[src/rtl/bus_arb_pkg.sv]
// Shared definitions for the bus arbiter slice.
//   - state_t  : 3-bit FSM state encoding used by bus_arbiter
//   - OWN_*    : one-hot owner codes, bit order {cpu, dma, irq1, irq2}
//   - COUNT_W  : width of the DMA burst length / remaining-word count
//   - HOLD_W   : width of the DMA hold (beats-per-tenure) counter
//   - ACK_W    : width of the interrupt-acknowledge cycle counter
//   - grant_of : maps a state to the owner code it drives onto the grant lines
package bus_arb_pkg;

    localparam int COUNT_W = 6;
    localparam int HOLD_W  = 6;
    localparam int ACK_W   = 3;

    typedef enum logic [2:0] {
        ST_IDLE = 3'd0,
        ST_CPU  = 3'd1,
        ST_DMA  = 3'd2,
        ST_IRQ1 = 3'd3,
        ST_IRQ2 = 3'd4,
        ST_TURN = 3'd5
    } state_t;

    localparam logic [3:0] OWN_NONE = 4'b0000;
    localparam logic [3:0] OWN_CPU  = 4'b1000;
    localparam logic [3:0] OWN_DMA  = 4'b0100;
    localparam logic [3:0] OWN_IRQ1 = 4'b0010;
    localparam logic [3:0] OWN_IRQ2 = 4'b0001;

    function automatic logic [3:0] grant_of(input state_t st);
        case (st)
            ST_CPU:  grant_of = OWN_CPU;
            ST_DMA:  grant_of = OWN_DMA;
            ST_IRQ1: grant_of = OWN_IRQ1;
            ST_IRQ2: grant_of = OWN_IRQ2;
            default: grant_of = OWN_NONE;
        endcase
    endfunction

endpackage

[src/rtl/dma_beat_counter.sv]
// DMA burst accounting for the bus arbiter.
// Tracks the words remaining in the current (or suspended) burst and the
// number of beats taken in the present tenure.
// Ports:
//   clock, reset_n  : system clock (rising edge), async active-low reset
//   i_start         : tenure begins; clears the hold counter
//   i_load          : fresh burst; loads remaining = (i_count==0 ? 1 : i_count)
//   i_clear         : burst abandoned; clears remaining
//   i_beat          : one word transferred this cycle (already qualified by grant)
//   i_count         : requested burst length
//   o_left          : words remaining
//   o_last          : this beat completes the burst
//   o_hold_hit      : hold counter including this beat has reached MAX_HOLD
module dma_beat_counter
    import bus_arb_pkg::*;
#(
    parameter int MAX_HOLD = 16
) (
    input  logic               clock,
    input  logic               reset_n,
    input  logic               i_start,
    input  logic               i_load,
    input  logic               i_clear,
    input  logic               i_beat,
    input  logic [COUNT_W-1:0] i_count,
    output logic [COUNT_W-1:0] o_left,
    output logic               o_last,
    output logic               o_hold_hit
);

    logic [COUNT_W-1:0] r_left;
    logic [HOLD_W-1:0]  r_hold;
    logic [HOLD_W:0]    w_hold_nxt;

    always_ff @(posedge clock or negedge reset_n) begin
        if (!reset_n) begin
            r_left <= '0;
        end else if (i_clear) begin
            r_left <= '0;
        end else if (i_load) begin
            // A zero-length request still moves one word.
            r_left <= (i_count == '0) ? COUNT_W'(1) : i_count;
        end else if (i_beat && (r_left != '0)) begin
            r_left <= r_left - 1'b1;
        end
    end

    always_ff @(posedge clock or negedge reset_n) begin
        if (!reset_n) begin
            r_hold <= '0;
        end else if (i_start) begin
            r_hold <= '0;
        end else if (i_beat && (r_hold != '1)) begin
            r_hold <= r_hold + 1'b1;
        end
    end

    // Look ahead by the current beat so the FSM can leave in the same cycle
    // the limit is reached.
    assign w_hold_nxt = {1'b0, r_hold} + {{HOLD_W{1'b0}}, i_beat};
    assign o_hold_hit = (w_hold_nxt >= (HOLD_W + 1)'(MAX_HOLD));
    assign o_last     = i_beat && (r_left == COUNT_W'(1));
    assign o_left     = r_left;

endmodule

[src/rtl/bus_arbiter.sv]
// Owner scheduler for the shared address/data bus: processor, DMA and the
// two I/O interrupt sources. Grants are registered and one-hot; every change
// of owner passes through a one-cycle TURN (all grants low) and an IDLE
// arbitration cycle.
// Ports:
//   clock, reset_n      : system clock, async active-low reset
//   cpu_req, dma_req    : bus requests (levels)
//   dma_count           : burst length sampled at a fresh DMA grant
//   dma_beat            : DMA moved one word (ignored unless dma_gnt)
//   io_irq1, io_irq2    : interrupt pending levels
//   cpu_gnt, dma_gnt    : bus grants
//   io_ack1, io_ack2    : interrupt service strobes (ACK_CYCLES long)
//   busybus             : OR of all grants/acks
//   dma_left            : words remaining in current/suspended burst
//   dma_susp            : burst suspended by hold limit
// Configuration macro: ARB_STARVE_GUARD_EN enables the DMA starvation guard
// (forced DMA win after STARVE_LIMIT waiting cycles). Undefined = strict
// fixed priority.
module bus_arbiter
    import bus_arb_pkg::*;
#(
    parameter int MAX_HOLD     = 16,
    parameter int ACK_CYCLES   = 1,
    parameter int STARVE_LIMIT = 32
) (
    input  logic       clock,
    input  logic       reset_n,
    input  logic       cpu_req,
    input  logic       dma_req,
    input  logic [5:0] dma_count,
    input  logic       dma_beat,
    input  logic       io_irq1,
    input  logic       io_irq2,
    output logic       cpu_gnt,
    output logic       dma_gnt,
    output logic       io_ack1,
    output logic       io_ack2,
    output logic       busybus,
    output logic [5:0] dma_left,
    output logic       dma_susp
);

    state_t             r_state;
    state_t             w_next_state;
    logic [3:0]         r_grant;
    logic               r_busy;
    logic               r_susp;
    logic [ACK_W-1:0]   r_ack_cnt;

    logic               w_start;
    logic               w_load;
    logic               w_clear;
    logic               w_susp_set;
    logic               w_susp_clr;
    logic               w_beat;
    logic               w_last;
    logic               w_hold_hit;
    logic               w_starve;
    logic [COUNT_W-1:0] w_left;

    // Beats outside a DMA tenure are not counted.
    assign w_beat = dma_beat && (r_state == ST_DMA);

    dma_beat_counter #(
        .MAX_HOLD (MAX_HOLD)
    ) u_cnt (
        .clock      (clock),
        .reset_n    (reset_n),
        .i_start    (w_start),
        .i_load     (w_load),
        .i_clear    (w_clear),
        .i_beat     (w_beat),
        .i_count    (dma_count),
        .o_left     (w_left),
        .o_last     (w_last),
        .o_hold_hit (w_hold_hit)
    );

`ifdef ARB_STARVE_GUARD_EN
    localparam int WAIT_W = $clog2(STARVE_LIMIT + 1);
    logic [WAIT_W-1:0] r_wait_cnt;

    // Saturates at the limit so the forced win stays armed until DMA is granted.
    always_ff @(posedge clock or negedge reset_n) begin
        if (!reset_n) begin
            r_wait_cnt <= '0;
        end else if (r_grant[2]) begin
            r_wait_cnt <= '0;
        end else if (dma_req && (r_wait_cnt != WAIT_W'(STARVE_LIMIT))) begin
            r_wait_cnt <= r_wait_cnt + 1'b1;
        end
    end

    assign w_starve = (r_wait_cnt == WAIT_W'(STARVE_LIMIT));
`else
    assign w_starve = 1'b0;
`endif

    always_comb begin
        w_next_state = r_state;
        w_start      = 1'b0;
        w_load       = 1'b0;
        w_clear      = 1'b0;
        w_susp_set   = 1'b0;
        w_susp_clr   = 1'b0;
        case (r_state)
            ST_IDLE: begin
                if (w_starve && dma_req)  w_next_state = ST_DMA;
                else if (cpu_req)         w_next_state = ST_CPU;
                else if (io_irq1)         w_next_state = ST_IRQ1;
                else if (io_irq2)         w_next_state = ST_IRQ2;
                else if (dma_req)         w_next_state = ST_DMA;

                if (w_next_state == ST_DMA) begin
                    // A suspended burst resumes with its remaining count.
                    w_start    = 1'b1;
                    w_load     = !r_susp;
                    w_susp_clr = 1'b1;
                end else if (r_susp && !dma_req) begin
                    w_clear    = 1'b1;
                    w_susp_clr = 1'b1;
                end
            end
            ST_CPU: begin
                if (!cpu_req) w_next_state = ST_TURN;
            end
            ST_DMA: begin
                // Completion outranks a simultaneous request drop or hold limit.
                if (w_last) begin
                    w_next_state = ST_TURN;
                end else if (!dma_req) begin
                    w_clear      = 1'b1;
                    w_next_state = ST_TURN;
                end else if (w_hold_hit && cpu_req) begin
                    w_susp_set   = 1'b1;
                    w_next_state = ST_TURN;
                end
            end
            ST_IRQ1, ST_IRQ2: begin
                if (r_ack_cnt == ACK_W'(ACK_CYCLES - 1)) w_next_state = ST_TURN;
            end
            default: begin
                w_next_state = ST_IDLE;
            end
        endcase
    end

    always_ff @(posedge clock or negedge reset_n) begin
        if (!reset_n) begin
            r_state   <= ST_IDLE;
            r_grant   <= OWN_NONE;
            r_busy    <= 1'b0;
            r_susp    <= 1'b0;
            r_ack_cnt <= '0;
        end else begin
            r_state <= w_next_state;
            // Grants are decoded from the next state so they are registered
            // and change on the same edge as the state.
            r_grant <= grant_of(w_next_state);
            r_busy  <= |grant_of(w_next_state);
            if (w_susp_set) begin
                r_susp <= 1'b1;
            end else if (w_susp_clr) begin
                r_susp <= 1'b0;
            end
            if (((r_state == ST_IRQ1) || (r_state == ST_IRQ2)) &&
                (w_next_state == r_state)) begin
                r_ack_cnt <= r_ack_cnt + 1'b1;
            end else begin
                r_ack_cnt <= '0;
            end
        end
    end

    assign cpu_gnt  = r_grant[3];
    assign dma_gnt  = r_grant[2];
    assign io_ack1  = r_grant[1];
    assign io_ack2  = r_grant[0];
    assign busybus  = r_busy;
    assign dma_left = w_left;
    assign dma_susp = r_susp;

endmodule
[config.mk]
export PLATFORM = asap7
export DESIGN_NAME = bus_arbiter
export DESIGN_NICKNAME = d
export VERILOG_FILES = /design/src/rtl/bus_arb_pkg.sv /design/src/rtl/dma_beat_counter.sv /design/src/rtl/bus_arbiter.sv
export SDC_FILE = /design/constraint.sdc
export NUM_CORES = 1
export LEC_CHECK = 0
export BUFFER_PORTS_ARGS = -buffer_cell BUFx4_ASAP7_75t_R
export CAP_MARGIN = 20
export CELL_PAD_IN_SITES_DETAIL_PLACEMENT = 0
export CELL_PAD_IN_SITES_GLOBAL_PLACEMENT = 1
export CORE_MARGIN = 1.2
export CORE_UTILIZATION = 45
export CORNER = TC
export DETAILED_ROUTE_END_ITERATION = 12
export MAX_ROUTING_LAYER = M5
export PLACE_DENSITY_LB_ADDON = 0.1
export SLEW_MARGIN = 25
export SYNTH_ARGS = -nofsm -noshare
export SYNTH_HDL_FRONTEND = slang
export SYNTH_SLANG_ARGS = --single-unit
[constraint.sdc]
# times in ps, capacitances in fF
create_clock -name clock -period 335 [get_ports clock]
set_clock_uncertainty 20 [all_clocks]
set_input_delay 33.5 -clock clock [delete_from_list [all_inputs] [get_ports clock]]
set_output_delay 33.5 -clock clock [all_outputs]
set_load 0.5 [all_outputs]
* Word level (Yosys, flattened, before mapping)
Index checks and enable logic that the tools add are counted.
** Storage, ports and cells
- Register bits :: 24
- Input bits :: 13
- Output and inout bits :: 12
- Word-level logic and storage cells :: 79
** Cells by class
- Add/subtract/negate cells :: 4
- Order comparisons :: 1
- Equal/unequal tests :: 12
- Muxes and demuxes :: 36
- Reduce and logical (&&, ||, !) cells :: 19
** Operators with widths (count)
- two-way mux 6 bit :: 6
- two-way mux 3 bit :: 11
- two-way mux 1 bit :: 16
- one-hot mux 4 bit (4 select lines) :: 1
- == test 3 x 2 -> 1 bit (second input constant) :: 5
- one-hot mux 3 bit (4 select lines) :: 1
- adder 6 x 1 -> 7 bit :: 1
- greater-or-equal comparator 7 x 5 -> 1 bit (second input constant) :: 1
- logical AND 1 bit :: 7
- adder 6 x 1 -> 6 bit (second input constant) :: 1
- == test 3 x 1 -> 1 bit (second input constant) :: 2
- == test 3 bit (second input constant) :: 2
- == test 6 x 1 -> 1 bit (second input constant) :: 1
- zero test 3 bit :: 2
- zero test 6 bit :: 1
- != test 6 bit (second input constant) :: 1
- nonzero test 6 bit :: 1
- subtractor 6 x 1 -> 6 bit (second input constant) :: 1
- nonzero test 2 bit :: 2
- OR reduction 4 bit :: 1
- adder 3 x 1 -> 3 bit (second input constant) :: 1
- == test 3 bit :: 1
- nonzero test 3 bit :: 1
- zero test 1 bit :: 2
- other kinds (3) :: 3

* Logic depth before layout (Yosys ltp)
Gate-level depths: netlist of the first run.
- Word-level depth :: 12
- Depth in mapped cells :: 8
- Gate-level depth less buffers :: 6

* Hierarchy
From an unflattened synthesis of the first run, not the netlist that was laid out.
** Unflattened totals
- Cells, all modules :: 169
- Area total of the unflattened synthesis :: 22.949 um^2
** By module, submodules not included
- dma_beat_counter :: instances 1, cells each 89, area each 11.751 um^2, seq. area each 4.549 um^2
- bus_arbiter :: instances 1, cells each 80, area each 11.197 um^2, seq. area each 4.549 um^2

* Worst setup path before layout of the first run
Ideal clock, no wire load.
- Kind :: reg-to-reg
- From :: reg u_cnt.r_hold[0]
- To :: reg r_busy (netlist: busybus)
- Library setup time :: 8.7 ps
- Arrival time :: 275.5 ps
- Required time :: 306.3 ps
- Setup slack :: 30.8 ps
- Stages on the path, launching flop included :: 7
- Path buffers :: 1
- Period minus slack after synthesis :: 304.2 ps
- Cell sequence :: DFFASRHQNx1 -> OR4x1 -> OR4x2 -> AO21x1 -> AO221x1 -> BUFx6f -> OR3x1
** Between the ends
- Longest elaborated chain between the ends :: 10
- Elaborated cells between the ends (all ways) :: 13
- Those cells by class :: add/sub: 1; order compare: 1; eq/ne: 4; mux: 5; reduce/logical: 2
** RTL lines
- start: declaration :: line dma_beat_counter.sv:32 : logic [HOLD_W-1:0] r_hold;
- start signal: assignment :: line dma_beat_counter.sv:54 : r_hold <= r_hold + 1'b1;
- adder 6 x 1 -> 7 bit * :: line dma_beat_counter.sv:60 : assign w_hold_nxt = {1'b0, r_hold} + {{HOLD_W{1'b0}}, i_beat};
- greater-or-equal comparator 7 x 5 -> 1 bit * :: line dma_beat_counter.sv:61 : assign o_hold_hit = (w_hold_nxt >= (HOLD_W + 1)'(MAX_HOLD));
- logical AND 1 bit * :: line bus_arbiter.sv:134 : end else if (w_hold_hit && cpu_req) begin
- two-way mux 3 bit * :: line bus_arbiter.sv:134
- two-way mux 3 bit * :: line bus_arbiter.sv:131 : end else if (!dma_req) begin
- two-way mux 3 bit * :: line bus_arbiter.sv:129 : if (w_last) begin
- one-hot mux 3 bit (4 select lines) * :: line bus_arbiter.sv:106 : case (r_state)
- via w_next_state[1] :: line bus_arbiter.sv:44 : state_t w_next_state;
- == test 3 bit, or another cell as far along :: line bus_arb_pkg.sv:30 : case (st)
- one-hot mux 4 bit (4 select lines) * :: line bus_arb_pkg.sv:30
- OR reduction 4 bit * :: line bus_arbiter.sv:160 : r_busy <= |grant_of(w_next_state);
- end signal: assignment :: line bus_arbiter.sv:160
- end: declaration :: line bus_arbiter.sv:46 : logic r_busy;
The timed path passes the listed nets; every way through them passes the cells marked *.
A chain may end at the register's enable or synchronous reset.

* Worst setup path in the final report of the first run
- From :: reg u_cnt.r_hold[0]
- To :: reg r_grant[1]
** Between the ends
- Longest elaborated chain between the ends :: 9
- Elaborated cells between the ends (all ways) :: 12
- Those cells by class :: add/sub: 1; order compare: 1; eq/ne: 4; mux: 5; reduce/logical: 1
** RTL lines
- adder 6 x 1 -> 7 bit * :: line dma_beat_counter.sv:60
- greater-or-equal comparator 7 x 5 -> 1 bit * :: line dma_beat_counter.sv:61
- logical AND 1 bit * :: line bus_arbiter.sv:134
- two-way mux 3 bit * :: line bus_arbiter.sv:134
- two-way mux 3 bit * :: line bus_arbiter.sv:131
- two-way mux 3 bit * :: line bus_arbiter.sv:129
- one-hot mux 3 bit (4 select lines) * :: line bus_arbiter.sv:106
- via w_next_state[0] :: line bus_arbiter.sv:44
- == test 3 bit, or another cell as far along :: line bus_arb_pkg.sv:30
- one-hot mux 4 bit (4 select lines) * :: line bus_arb_pkg.sv:30
- end signal: assignment :: line bus_arbiter.sv:159 : r_grant <= grant_of(w_next_state);
- end: declaration :: line bus_arbiter.sv:45 : logic [3:0] r_grant;
Marks and branches as above.

==> run summary, run 1 <==
Mapped Cells -> 161
Asr flop ratio synth -> 1.00
CP Launch Type -> register
Critical path peak fanout -> 6
P_int -> 0.254 mW
Post-route ant nets -> 0
Rel. slew slack -> 0.667
Pin slew with the least headroom to its limit -> 107 ps
Final Non-Filler Cells -> 265
Initial Util -> 0.470
Most frequent cells in the layout -> INVx1, DFFASRHQNx1, TIEHIx1, BUFx4
Reg-to-reg slack, setup -> 20 ps
Worst VDD drop -> 2.41 mV
Synth cell types -> 29
Leak -> 18.9 nW
M3 Usage GRT -> 0.124
Most common cell after layout, fill and taps aside -> INVx1
CTS resizes -> 0
Total Routing Usage GR -> 0.0800
Sw Share -> 0.386
Area share of the largest cell type after synthesis -> 0.415
Core footprint -> 46.7 sq um
ANT cells -> 0
Placement Setup Slack -> 24.8 ps
Syn Area/Cell -> 0.136 sq um
Dpl cells -> 257
Vias per cell -> 6.25
Clock buffer depth -> 2
Worst setup margin -> 20.4 ps
Die area -> 87.9 sq um
Slew Viols, Final -> 0
DR vias -> 1,656
GPL Wtd Cong -> 0.615
Worst Path Required -> 350 ps
First-pass GRT wire length -> 704 um
Number of port buffers -> 24
Die Ht -> 9.38 um
Initial DRT Pass Iterations -> 4
Fillers -> 281
Sequential standard cell area -> 9.10 sq um
Area delta synth->final -> 25.1%
Post-CTS Setup Inserts -> 0
Final instance area -> 27.4 sq um
CTS Sinks -> 24
Area contributors post-synth -> DFFASRHQNx1, INVx1, AND2x2
Setup TNS -> 0 ps
Initial DRC count -> 12
Hold WS -> 3.75 ps
WS Path Type -> register to register
Row cnt -> 25
H-tree depth -> 1
Total wire length -> 423 um
Top-Level Pins -> 25
Synthesized area -> 21.9 sq um
Syn. warnings -> 1
Status -> finished clean
Setup Viol. Count Final -> 0
Root Buffer -> BUFx2
Overall power -> 0.414 mW
Ys flop type -> DFFASRHQNx1
Area leader, netlist -> DFFASRHQNx1
Clock Power Share -> 0.108
GRT busiest layer -> M2
Max_cap viols -> 0
WP data arrival -> 330 ps
Net count, final -> 229
# DRC -> 0
Placed Area -> 26.7 sq um
Power share of the sequential group -> 0.377
Die Width -> 9.38 um
Final Hold Viols -> 0
Worst-path clk slew -> 40 ps
Multi-input logic area -> 11.1 sq um
GRT M4 Usage -> 0.0168
Hold Crit Class -> primary input to register
Vias in the first global route -> 1,607
Post-synthesis sequential area ratio -> 0.415
Comb power frac -> 0.516
Power density over the cells -> 15,100 mW/mm^2
FMAX -> 3180 MHz
Largest net degree at the start of global routing -> 25
Post-synthesis register bit count -> 24
Clock Latency Late Sink -> 49 ps
M2 Use GR -> 0.137
HPWL after DPL -> 337 um
Total CTS buffers -> 3
Final core utilization -> 0.588
Layout cell share with drive strength beyond 1 -> 0.312
DR WL/cell -> 1.60 um
Min Tclk post-route -> 315 ps
Fin crit share -> 0.939
Critical path endpoint category -> register
Psw -> 0.160 mW
RSZ-0062 raised after global routing -> no
GRT Residual Overflow -> 0
CTS tree -> built
[repair_timing]
| action | CTS | global route |
|---|---|---|
| endpoints found under the hold margin | 26 | 0 |
| hold buffers | 4 | 0 |
| endpoints found under the setup margin | 0 | 0 |
[state kept, by name, summed over array words and instances, names as in the netlist]
register      cells
busybus           1
r_state           3
u_cnt.o_left      6
u_cnt.r_hold      6
r_grant           4
r_ack_cnt         3
dma_susp          1
[final cells by class]
class	count	share of cell area
Tap cell	50	0.0532
Sequential cell	24	0.332
Tie cell	24	0.0383
Inverter	25	0.0399
Timing Repair Buffer	34	0.119
Multi-Input combinational cell	104	0.404
Clock buffer	4	0.0144
[synthesized netlist by cell type, types with 3 or more instances]
master and instances:
AND2x2 12, AND3x1 5, AND5x1 3, AO21x1 5
AOI211x1 4, BUFx2 4, DFFASRHQNx1 24, INVx1 25
NAND2x1 12, NOR2x1 11, NOR3x1 4, OA211x2 5
OA21x2 6, OAI21x1 8, OR3x1 6, OR4x1 8
[routing by layer]
layer,up-vias,part of all wire,wire length (um)
M7,-,0,0
M6,0,0,0
M5,0,0.040,17
M4,16,0.059,25
M3,82,0.49,209
M2,925,0.40,171
M1,633,-,-
[power groups by stage]
stage	clock network (mW)	registers [mW]	logic, mW
global placement	0	0.158	0.210
global route	0.0475	0.158	0.225
CTS	0.0459	0.155	0.215
finish	0.0447	0.156	0.214
floorplan	0	0.149	0.166
detailed placement	0	0.158	0.213
[cells by family (layout without fill, tap and decap cells)]
group,count (synthesis),in the layout,share of synthesized area
other,1,24,0.00200
xor gates and xnor gates,4,4,0.0293
buffers and inverters,32,63,0.0778
DFF,24,24,0.415
and+or+nand+nor,67,67,0.295
AOI/OAI and AO/OA,33,33,0.180
[worst paths after layout]
path	from	to	depth (start not counted)
worst max-delay path	u_cnt.r_hold[0]	r_grant[1]	6
worst min-delay path	dma_count[2]	u_cnt.o_left[2]	4
worst min register to register	u_cnt.r_hold[3]	u_cnt.r_hold[3]	2
max in group asynchronous	reset_n	u_cnt.o_left[1]	3
worst max register to register	u_cnt.r_hold[0]	r_grant[1]	6
min in group asynchronous	reset_n	r_ack_cnt[2]	3
[critical path, stage by stage, from the launching register on]
cell         delay (ps)
DFFASRHQNx1          76
OR4x1                49
OR4x2                60
AOI211x1             30
NOR3x1               28
INVx1                16
AND2x2               21
No activity file was read; power rests on OpenSTA's default activity.
==> run 2, diff against run 1 <==
--- a/config.mk
+++ b/config.mk
@@ -9,8 +9,9 @@
 export CAP_MARGIN = 20
 export CELL_PAD_IN_SITES_DETAIL_PLACEMENT = 0
 export CELL_PAD_IN_SITES_GLOBAL_PLACEMENT = 1
+export CORE_ASPECT_RATIO = 1.4
 export CORE_MARGIN = 1.2
-export CORE_UTILIZATION = 45
+export CORE_UTILIZATION = 49
 export CORNER = TC
 export DETAILED_ROUTE_END_ITERATION = 12
 export MAX_ROUTING_LAYER = M5
==> constraint.sdc (replaced) <==
# times in ps, capacitances in fF
create_clock -name clock -period 390 [get_ports clock]
set_clock_uncertainty 20 [all_clocks]
set_input_delay 39 -clock clock [delete_from_list [all_inputs] [get_ports clock]]
set_output_delay 39 -clock clock [all_outputs]
set_load 0.5 [all_outputs]
==> run 2 against run 1 <==
Against the previous run: die area shrank 5.6%; maximum frequency shrank 7.6%; sequential share of layout area grew 0.63 points; critical path depth shrank 1; clock power shrank 35%; count of clock-buffer cells in the layout shrank 1; critical path type unchanged; largest power group unchanged.
==> run summary, run 2 (synthesized netlist as in run 1, its figures left out) <==
Clock Latency Late Sink -> 49 ps (about the same)
Initial DRC count -> 15 (was 12)
Die Ht -> 10.3 um (was 9.38 um)
Root Buffer -> BUFx2 (unchanged)
CTS Sinks -> 24 (unchanged)
GRT busiest layer -> M3 (was M2)
Final core utilization -> 0.640 (was 0.588)
Power density over the cells -> 12,700 mW/mm^2 (was 15,100 mW/mm^2)
Largest net degree at the start of global routing -> 25 (unchanged)
Fin crit share -> 0.873 (was 0.939)
GPL Wtd Cong -> 0.528 (was 0.615)
ANT cells -> 0 (unchanged)
Setup Viol. Count Final -> 0 (unchanged)
Final Non-Filler Cells -> 264 (was 265)
Rel. slew slack -> 0.636 (was 0.667)
Most common cell after layout, fill and taps aside -> INVx1 (unchanged)
Worst VDD drop -> 5.33 mV (was 2.41 mV)
DR vias -> 1,623 (was 1,656)
Slew Viols, Final -> 0 (unchanged)
Total Routing Usage GR -> 0.0845 (was 0.0800)
Critical path endpoint category -> register (unchanged)
Die Width -> 8.05 um (was 9.38 um)
Clock buffer depth -> 2 (unchanged)
M3 Usage GRT -> 0.153 (was 0.124)
Total wire length -> 427 um (was 423 um)
M2 Use GR -> 0.119 (was 0.137)
Vias per cell -> 6.15 (was 6.25)
Initial DRT Pass Iterations -> 2 (was 4)
Area delta synth->final -> 22.8% (was 25.1%)
Row cnt -> 28 (was 25)
Critical path's largest stage delay -> 96 ps (was 76 ps)
Top-Level Pins -> 25 (unchanged)
Multi-input logic area -> 11.1 sq um (unchanged)
Status -> finished clean (unchanged)
Number of port buffers -> 24 (unchanged)
HPWL after DPL -> 344 um (was 337 um)
Fillers -> 220 (was 281)
Net count, final -> 223 (was 229)
CTS tree -> built (unchanged)
Placed Area -> 26.5 sq um (was 26.7 sq um)
H-tree depth -> 1 (unchanged)
GRT M4 Usage -> 0.0141 (was 0.0168)
Crit-path slowest cell -> DFFASRHQNx1 (unchanged)
Worst Path Required -> 404 ps (was 350 ps)
Hold WS -> 7.99 ps (was 3.75 ps)
Layout cell share with drive strength beyond 1 -> 0.288 (was 0.312)
Initial Util -> 0.521 (was 0.470)
Core footprint -> 42.0 sq um (was 46.7 sq um)
WP data arrival -> 355 ps (was 330 ps)
CP dominant cell by count -> AND2x2
Sequential standard cell area -> 9.10 sq um (unchanged)
Max_cap viols -> 0 (unchanged)
Pin slew with the least headroom to its limit -> 116 ps (was 107 ps)
Worst-path clk slew -> 38 ps (was 40 ps)
CP Launch Type -> register (unchanged)
Leak -> 17.8 nW (was 18.9 nW)
Vias in the first global route -> 1,590 (was 1,607)
Final instance area -> 26.9 sq um (was 27.4 sq um)
Die area -> 83.0 sq um (was 87.9 sq um)
Setup TNS -> 0 ps (unchanged)
Dpl cells -> 258 (was 257)
# DRC -> 0 (unchanged)
Critical path peak fanout -> 14 (was 6)
First-pass GRT wire length -> 711 um (was 704 um)
WS Path Type -> register to register (unchanged)
Cells along the critical path -> AND3x1 -> AND5x1 -> AND2x2 -> AO221x1 -> AND2x2 (was OR4x1 -> OR4x2 -> AOI211x1 -> NOR3x1 -> INVx1 -> AND2x2)
GRT Residual Overflow -> 0 (unchanged)
FMAX -> 2940 MHz (was 3180 MHz)
Total CTS buffers -> 3 (unchanged)
CTS resizes -> 0 (unchanged)
Reg-to-reg slack, setup -> 49 ps (was 20 ps)
Post-route ant nets -> 0 (unchanged)
Most frequent cells in the layout -> INVx1, DFFASRHQNx1, TIEHIx1, BUFx4 (unchanged)
Hold Crit Class -> primary input to register (unchanged)
Final Hold Viols -> 0 (unchanged)
RSZ-0062 raised after global routing -> no (unchanged)
DR WL/cell -> 1.62 um (was 1.60 um)
Min Tclk post-route -> 341 ps (was 315 ps)
run 2: changes by cell type in the layout (fill, tap and decap cells not counted):
cell / change
BUFx3: -5
BUFx8: -1
BUFx2: -1
run 2: critical path, delay by kind of cell (launching register included):
family,cells,cell delay [ps]
and+or+nand+nor,4,189
AOI/OAI and AO/OA,1,20
DFF,1,96
run 2: routing by layer:
metal / vias up / share of wire / wire (um)
M7: - / 0 / 0
M1: 620 / - / -
M4: 17 / 0.063 / 27
M6: 0 / 0 / 0
M5: 0 / 0.037 / 16
M2: 901 / 0.32 / 137
M3: 85 / 0.57 / 245
run 2: worst paths after layout:
path | cells past startpoint | end | start
max | 5 | u_cnt.o_left[4] | r_state[2]
min | 4 | r_state[2] | dma_req
max reg2reg | 5 | u_cnt.o_left[4] | r_state[2]
min reg2reg | 2 | r_ack_cnt[2] | r_ack_cnt[2]
max in group asynchronous | 3 | u_cnt.o_left[3] | reset_n
min in group asynchronous | 3 | dma_susp | reset_n
run 2: report_power, final:
part           internal [mW]  leakage, nW  switching, mW
clock                0.00809        0.205         0.0209
combinational         0.0942         13.8         0.0809
sequential             0.103         3.86         0.0349
total                  0.206         17.8          0.137
run 2: timing repair:
action                    CTS  global route
hold endpoints to repair   25             0
setup buffers               0             0
hold buffers                3             0
run 2: through the flow:
stage / setup slack (ps) / total power, mW
final: 49.4 / 0.342
after global placement: 65.7 / 0.312
after CTS: 53.7 / 0.342
after global routing: 41.3 / 0.357
after floorplan: 85.8 / 0.271
after detailed placement: 62.2 / 0.315
run 2: cell type report:
class                   instances  area share
multi-input cells             104       0.411
inverters                      25      0.0406
tie cells                      24      0.0390
clock buffers                   3     0.00813
well taps                      56      0.0607
repair buffers                 28       0.102
flip-flops and latches         24       0.338
==> run 3, diff against run 2 <==
--- a/config.mk
+++ b/config.mk
@@ -6,7 +6,6 @@
 export NUM_CORES = 1
 export LEC_CHECK = 0
 export BUFFER_PORTS_ARGS = -buffer_cell BUFx4_ASAP7_75t_R
-export CAP_MARGIN = 20
 export CELL_PAD_IN_SITES_DETAIL_PLACEMENT = 0
 export CELL_PAD_IN_SITES_GLOBAL_PLACEMENT = 1
 export CORE_ASPECT_RATIO = 1.4
@@ -14,7 +13,6 @@
 export CORE_UTILIZATION = 49
 export CORNER = TC
 export DETAILED_ROUTE_END_ITERATION = 12
-export MAX_ROUTING_LAYER = M5
 export PLACE_DENSITY_LB_ADDON = 0.1
 export SLEW_MARGIN = 25
 export SYNTH_ARGS = -nofsm -noshare
==> run 3 against run 2 <==
Against the previous run: hold slack worse by 0.84 ps; via count up 0.31%; register-to-register slack about the same; critical endpoint unchanged; non-clock buffer count stayed put; combinational power hardly changed; largest cell class unchanged; flip-flop and latch count is the same; die area is the same; setup slack worse by 0.073 ps; largest power group unchanged.
==> run summary, run 3 (synthesized netlist as in run 1, its figures left out) <==
Comb power frac -> 0.511 (was 0.512)
Final Non-Filler Cells -> 264 (unchanged)
DR WL/cell -> 1.62 um (about the same)
WP data arrival -> 355 ps (about the same)
Top-Level Pins -> 25 (unchanged)
Most common cell after layout, fill and taps aside -> INVx1 (unchanged)
GPL Wtd Cong -> 0.497 (was 0.528)
Post-route ant nets -> 0 (unchanged)
Clock buffer depth -> 2 (unchanged)
Area delta synth->final -> 22.8% (unchanged)
CTS resizes -> 0 (unchanged)
Sw Share -> 0.400 (about the same)
Initial DRC count -> 29 (was 15)
Total Routing Usage GR -> 0.0649 (was 0.0845)
Clock Latency Late Sink -> 49 ps (about the same)
Setup Viol. Count Final -> 0 (unchanged)
RSZ-0062 raised after global routing -> no (unchanged)
Pin slew with the least headroom to its limit -> 117 ps (was 116 ps)
Vias in the first global route -> 1,589 (was 1,590)
Total CTS buffers -> 3 (unchanged)
Die Width -> 8.05 um (unchanged)
Total wire length -> 428 um (was 427 um)
WS Path Type -> register to register (unchanged)
Row cnt -> 28 (unchanged)
GRT Residual Overflow -> 0 (unchanged)
Layout cell share with drive strength beyond 1 -> 0.288 (unchanged)
Net count, final -> 223 (unchanged)
DR vias -> 1,628 (was 1,623)
# DRC -> 0 (unchanged)
Worst VDD drop -> 5.36 mV (was 5.33 mV)
Max_cap viols -> 0 (unchanged)
Leak -> 17.8 nW (unchanged)
Rel. slew slack -> 0.634 (was 0.636)
Root Buffer -> BUFx2 (unchanged)
Power density over the cells -> 12,700 mW/mm^2 (about the same)
Dpl cells -> 258 (unchanged)
Initial DRT Pass Iterations -> 2 (unchanged)
Largest net degree at the start of global routing -> 25 (unchanged)
Critical path peak fanout -> 14 (unchanged)
Fin crit share -> 0.874 (was 0.873)
CTS Sinks -> 24 (unchanged)
Clock Power Share -> 0.085 (about the same)
ANT cells -> 0 (unchanged)
Hold Crit Class -> primary input to register (unchanged)
Fillers -> 222 (was 220)
CP Launch Type -> register (unchanged)
Power share of the sequential group -> 0.403 (was 0.404)
Core footprint -> 42.0 sq um (unchanged)
Hold_buf cts -> 3 (unchanged)
CTS tree -> built (unchanged)
Die area -> 83.0 sq um (unchanged)
H-tree depth -> 1 (unchanged)
Number of port buffers -> 24 (unchanged)
Post-CTS Setup Inserts -> 0 (unchanged)
Slew Viols, Final -> 0 (unchanged)
Psw -> 0.137 mW (about the same)
First-pass GRT wire length -> 709 um (was 711 um)
Vias per cell -> 6.17 (was 6.15)
Final Hold Viols -> 0 (unchanged)
FMAX -> 2940 MHz (about the same)
P_int -> 0.206 mW (about the same)
Setup TNS -> 0 ps (unchanged)
Die Ht -> 10.3 um (unchanged)
Worst-path clk slew -> 39 ps (was 38 ps)
Most frequent cells in the layout -> INVx1, DFFASRHQNx1, TIEHIx1, BUFx4 (unchanged)
Status -> finished clean (unchanged)
Worst Path Required -> 405 ps (was 404 ps)
Critical path endpoint category -> register (unchanged)
HPWL after DPL -> 343 um (was 344 um)
Initial Util -> 0.521 (unchanged)
Min Tclk post-route -> 341 ps (about the same)
## run 3: stage by stage
step                      worst slack [ps]  hold WS (ps)  utilization  instance area (sq um)  total power [mW]
final                                 49.3          7.15        0.640                   26.9             0.343
after global routing                  41.5          8.55        0.640                   26.9             0.356
after CTS                             53.8          6.19        0.640                   26.9             0.342
after detailed placement              62.3          31.8        0.630                   26.5             0.314
after global placement                65.7          31.2        0.630                   26.5             0.312
after floorplan                       85.8         -2.16            -                   22.9             0.271
## run 3: final timing paths
path / startpoint / endpoint / slack [ps] / cells past startpoint
worst max-delay path: r_state[2] / u_cnt.o_left[4] / 49 / 5
min in group asynchronous: reset_n / r_ack_cnt[1] / 14 / 3
worst min register to register: r_ack_cnt[2] / r_ack_cnt[2] / 52 / 2
worst min-delay path: dma_req / r_state[2] / 7 / 4
max in group asynchronous: reset_n / u_cnt.o_left[3] / 306 / 3
worst max register to register: r_state[2] / u_cnt.o_left[4] / 49 / 5
## run 3: critical path: stages (launching register included)
cell and delay, ps:
DFFASRHQNx1 95, AND3x1 43, AND5x1 88, AND2x2 38
AO221x1 20, AND2x2 20
## run 3: cell type report
class                      instances  area (sq um)  share of cell area
tie                               24          1.05              0.0390
sequential                        24          9.10               0.338
inverter                          25          1.09              0.0406
timing repair buffer              28          2.76               0.102
multi-input combinational        104          11.1               0.411
clock buffer                       3         0.219             0.00813
tap                               56          1.63              0.0607
## run 3: power by group through the flow
stage	Clock (mW)	Combinational (mW)	Sequential, mW
after global placement	0	0.172	0.139
after global routing	0.0314	0.184	0.141
after floorplan	0	0.143	0.128
after CTS	0.0293	0.175	0.138
after detailed placement	0	0.174	0.140
final	0.0293	0.175	0.138
## run 3: metal layers
metal / vias up / global-route usage / wire [um]
M1: 620 / - / -
M2: 895 / 0.113 / 128
M3: 100 / 0.156 / 254
M4: 13 / 0.0184 / 33
M5: 0 / 0.0214 / 12
M6: 0 / 0 / 0
M7: - / 0 / 0
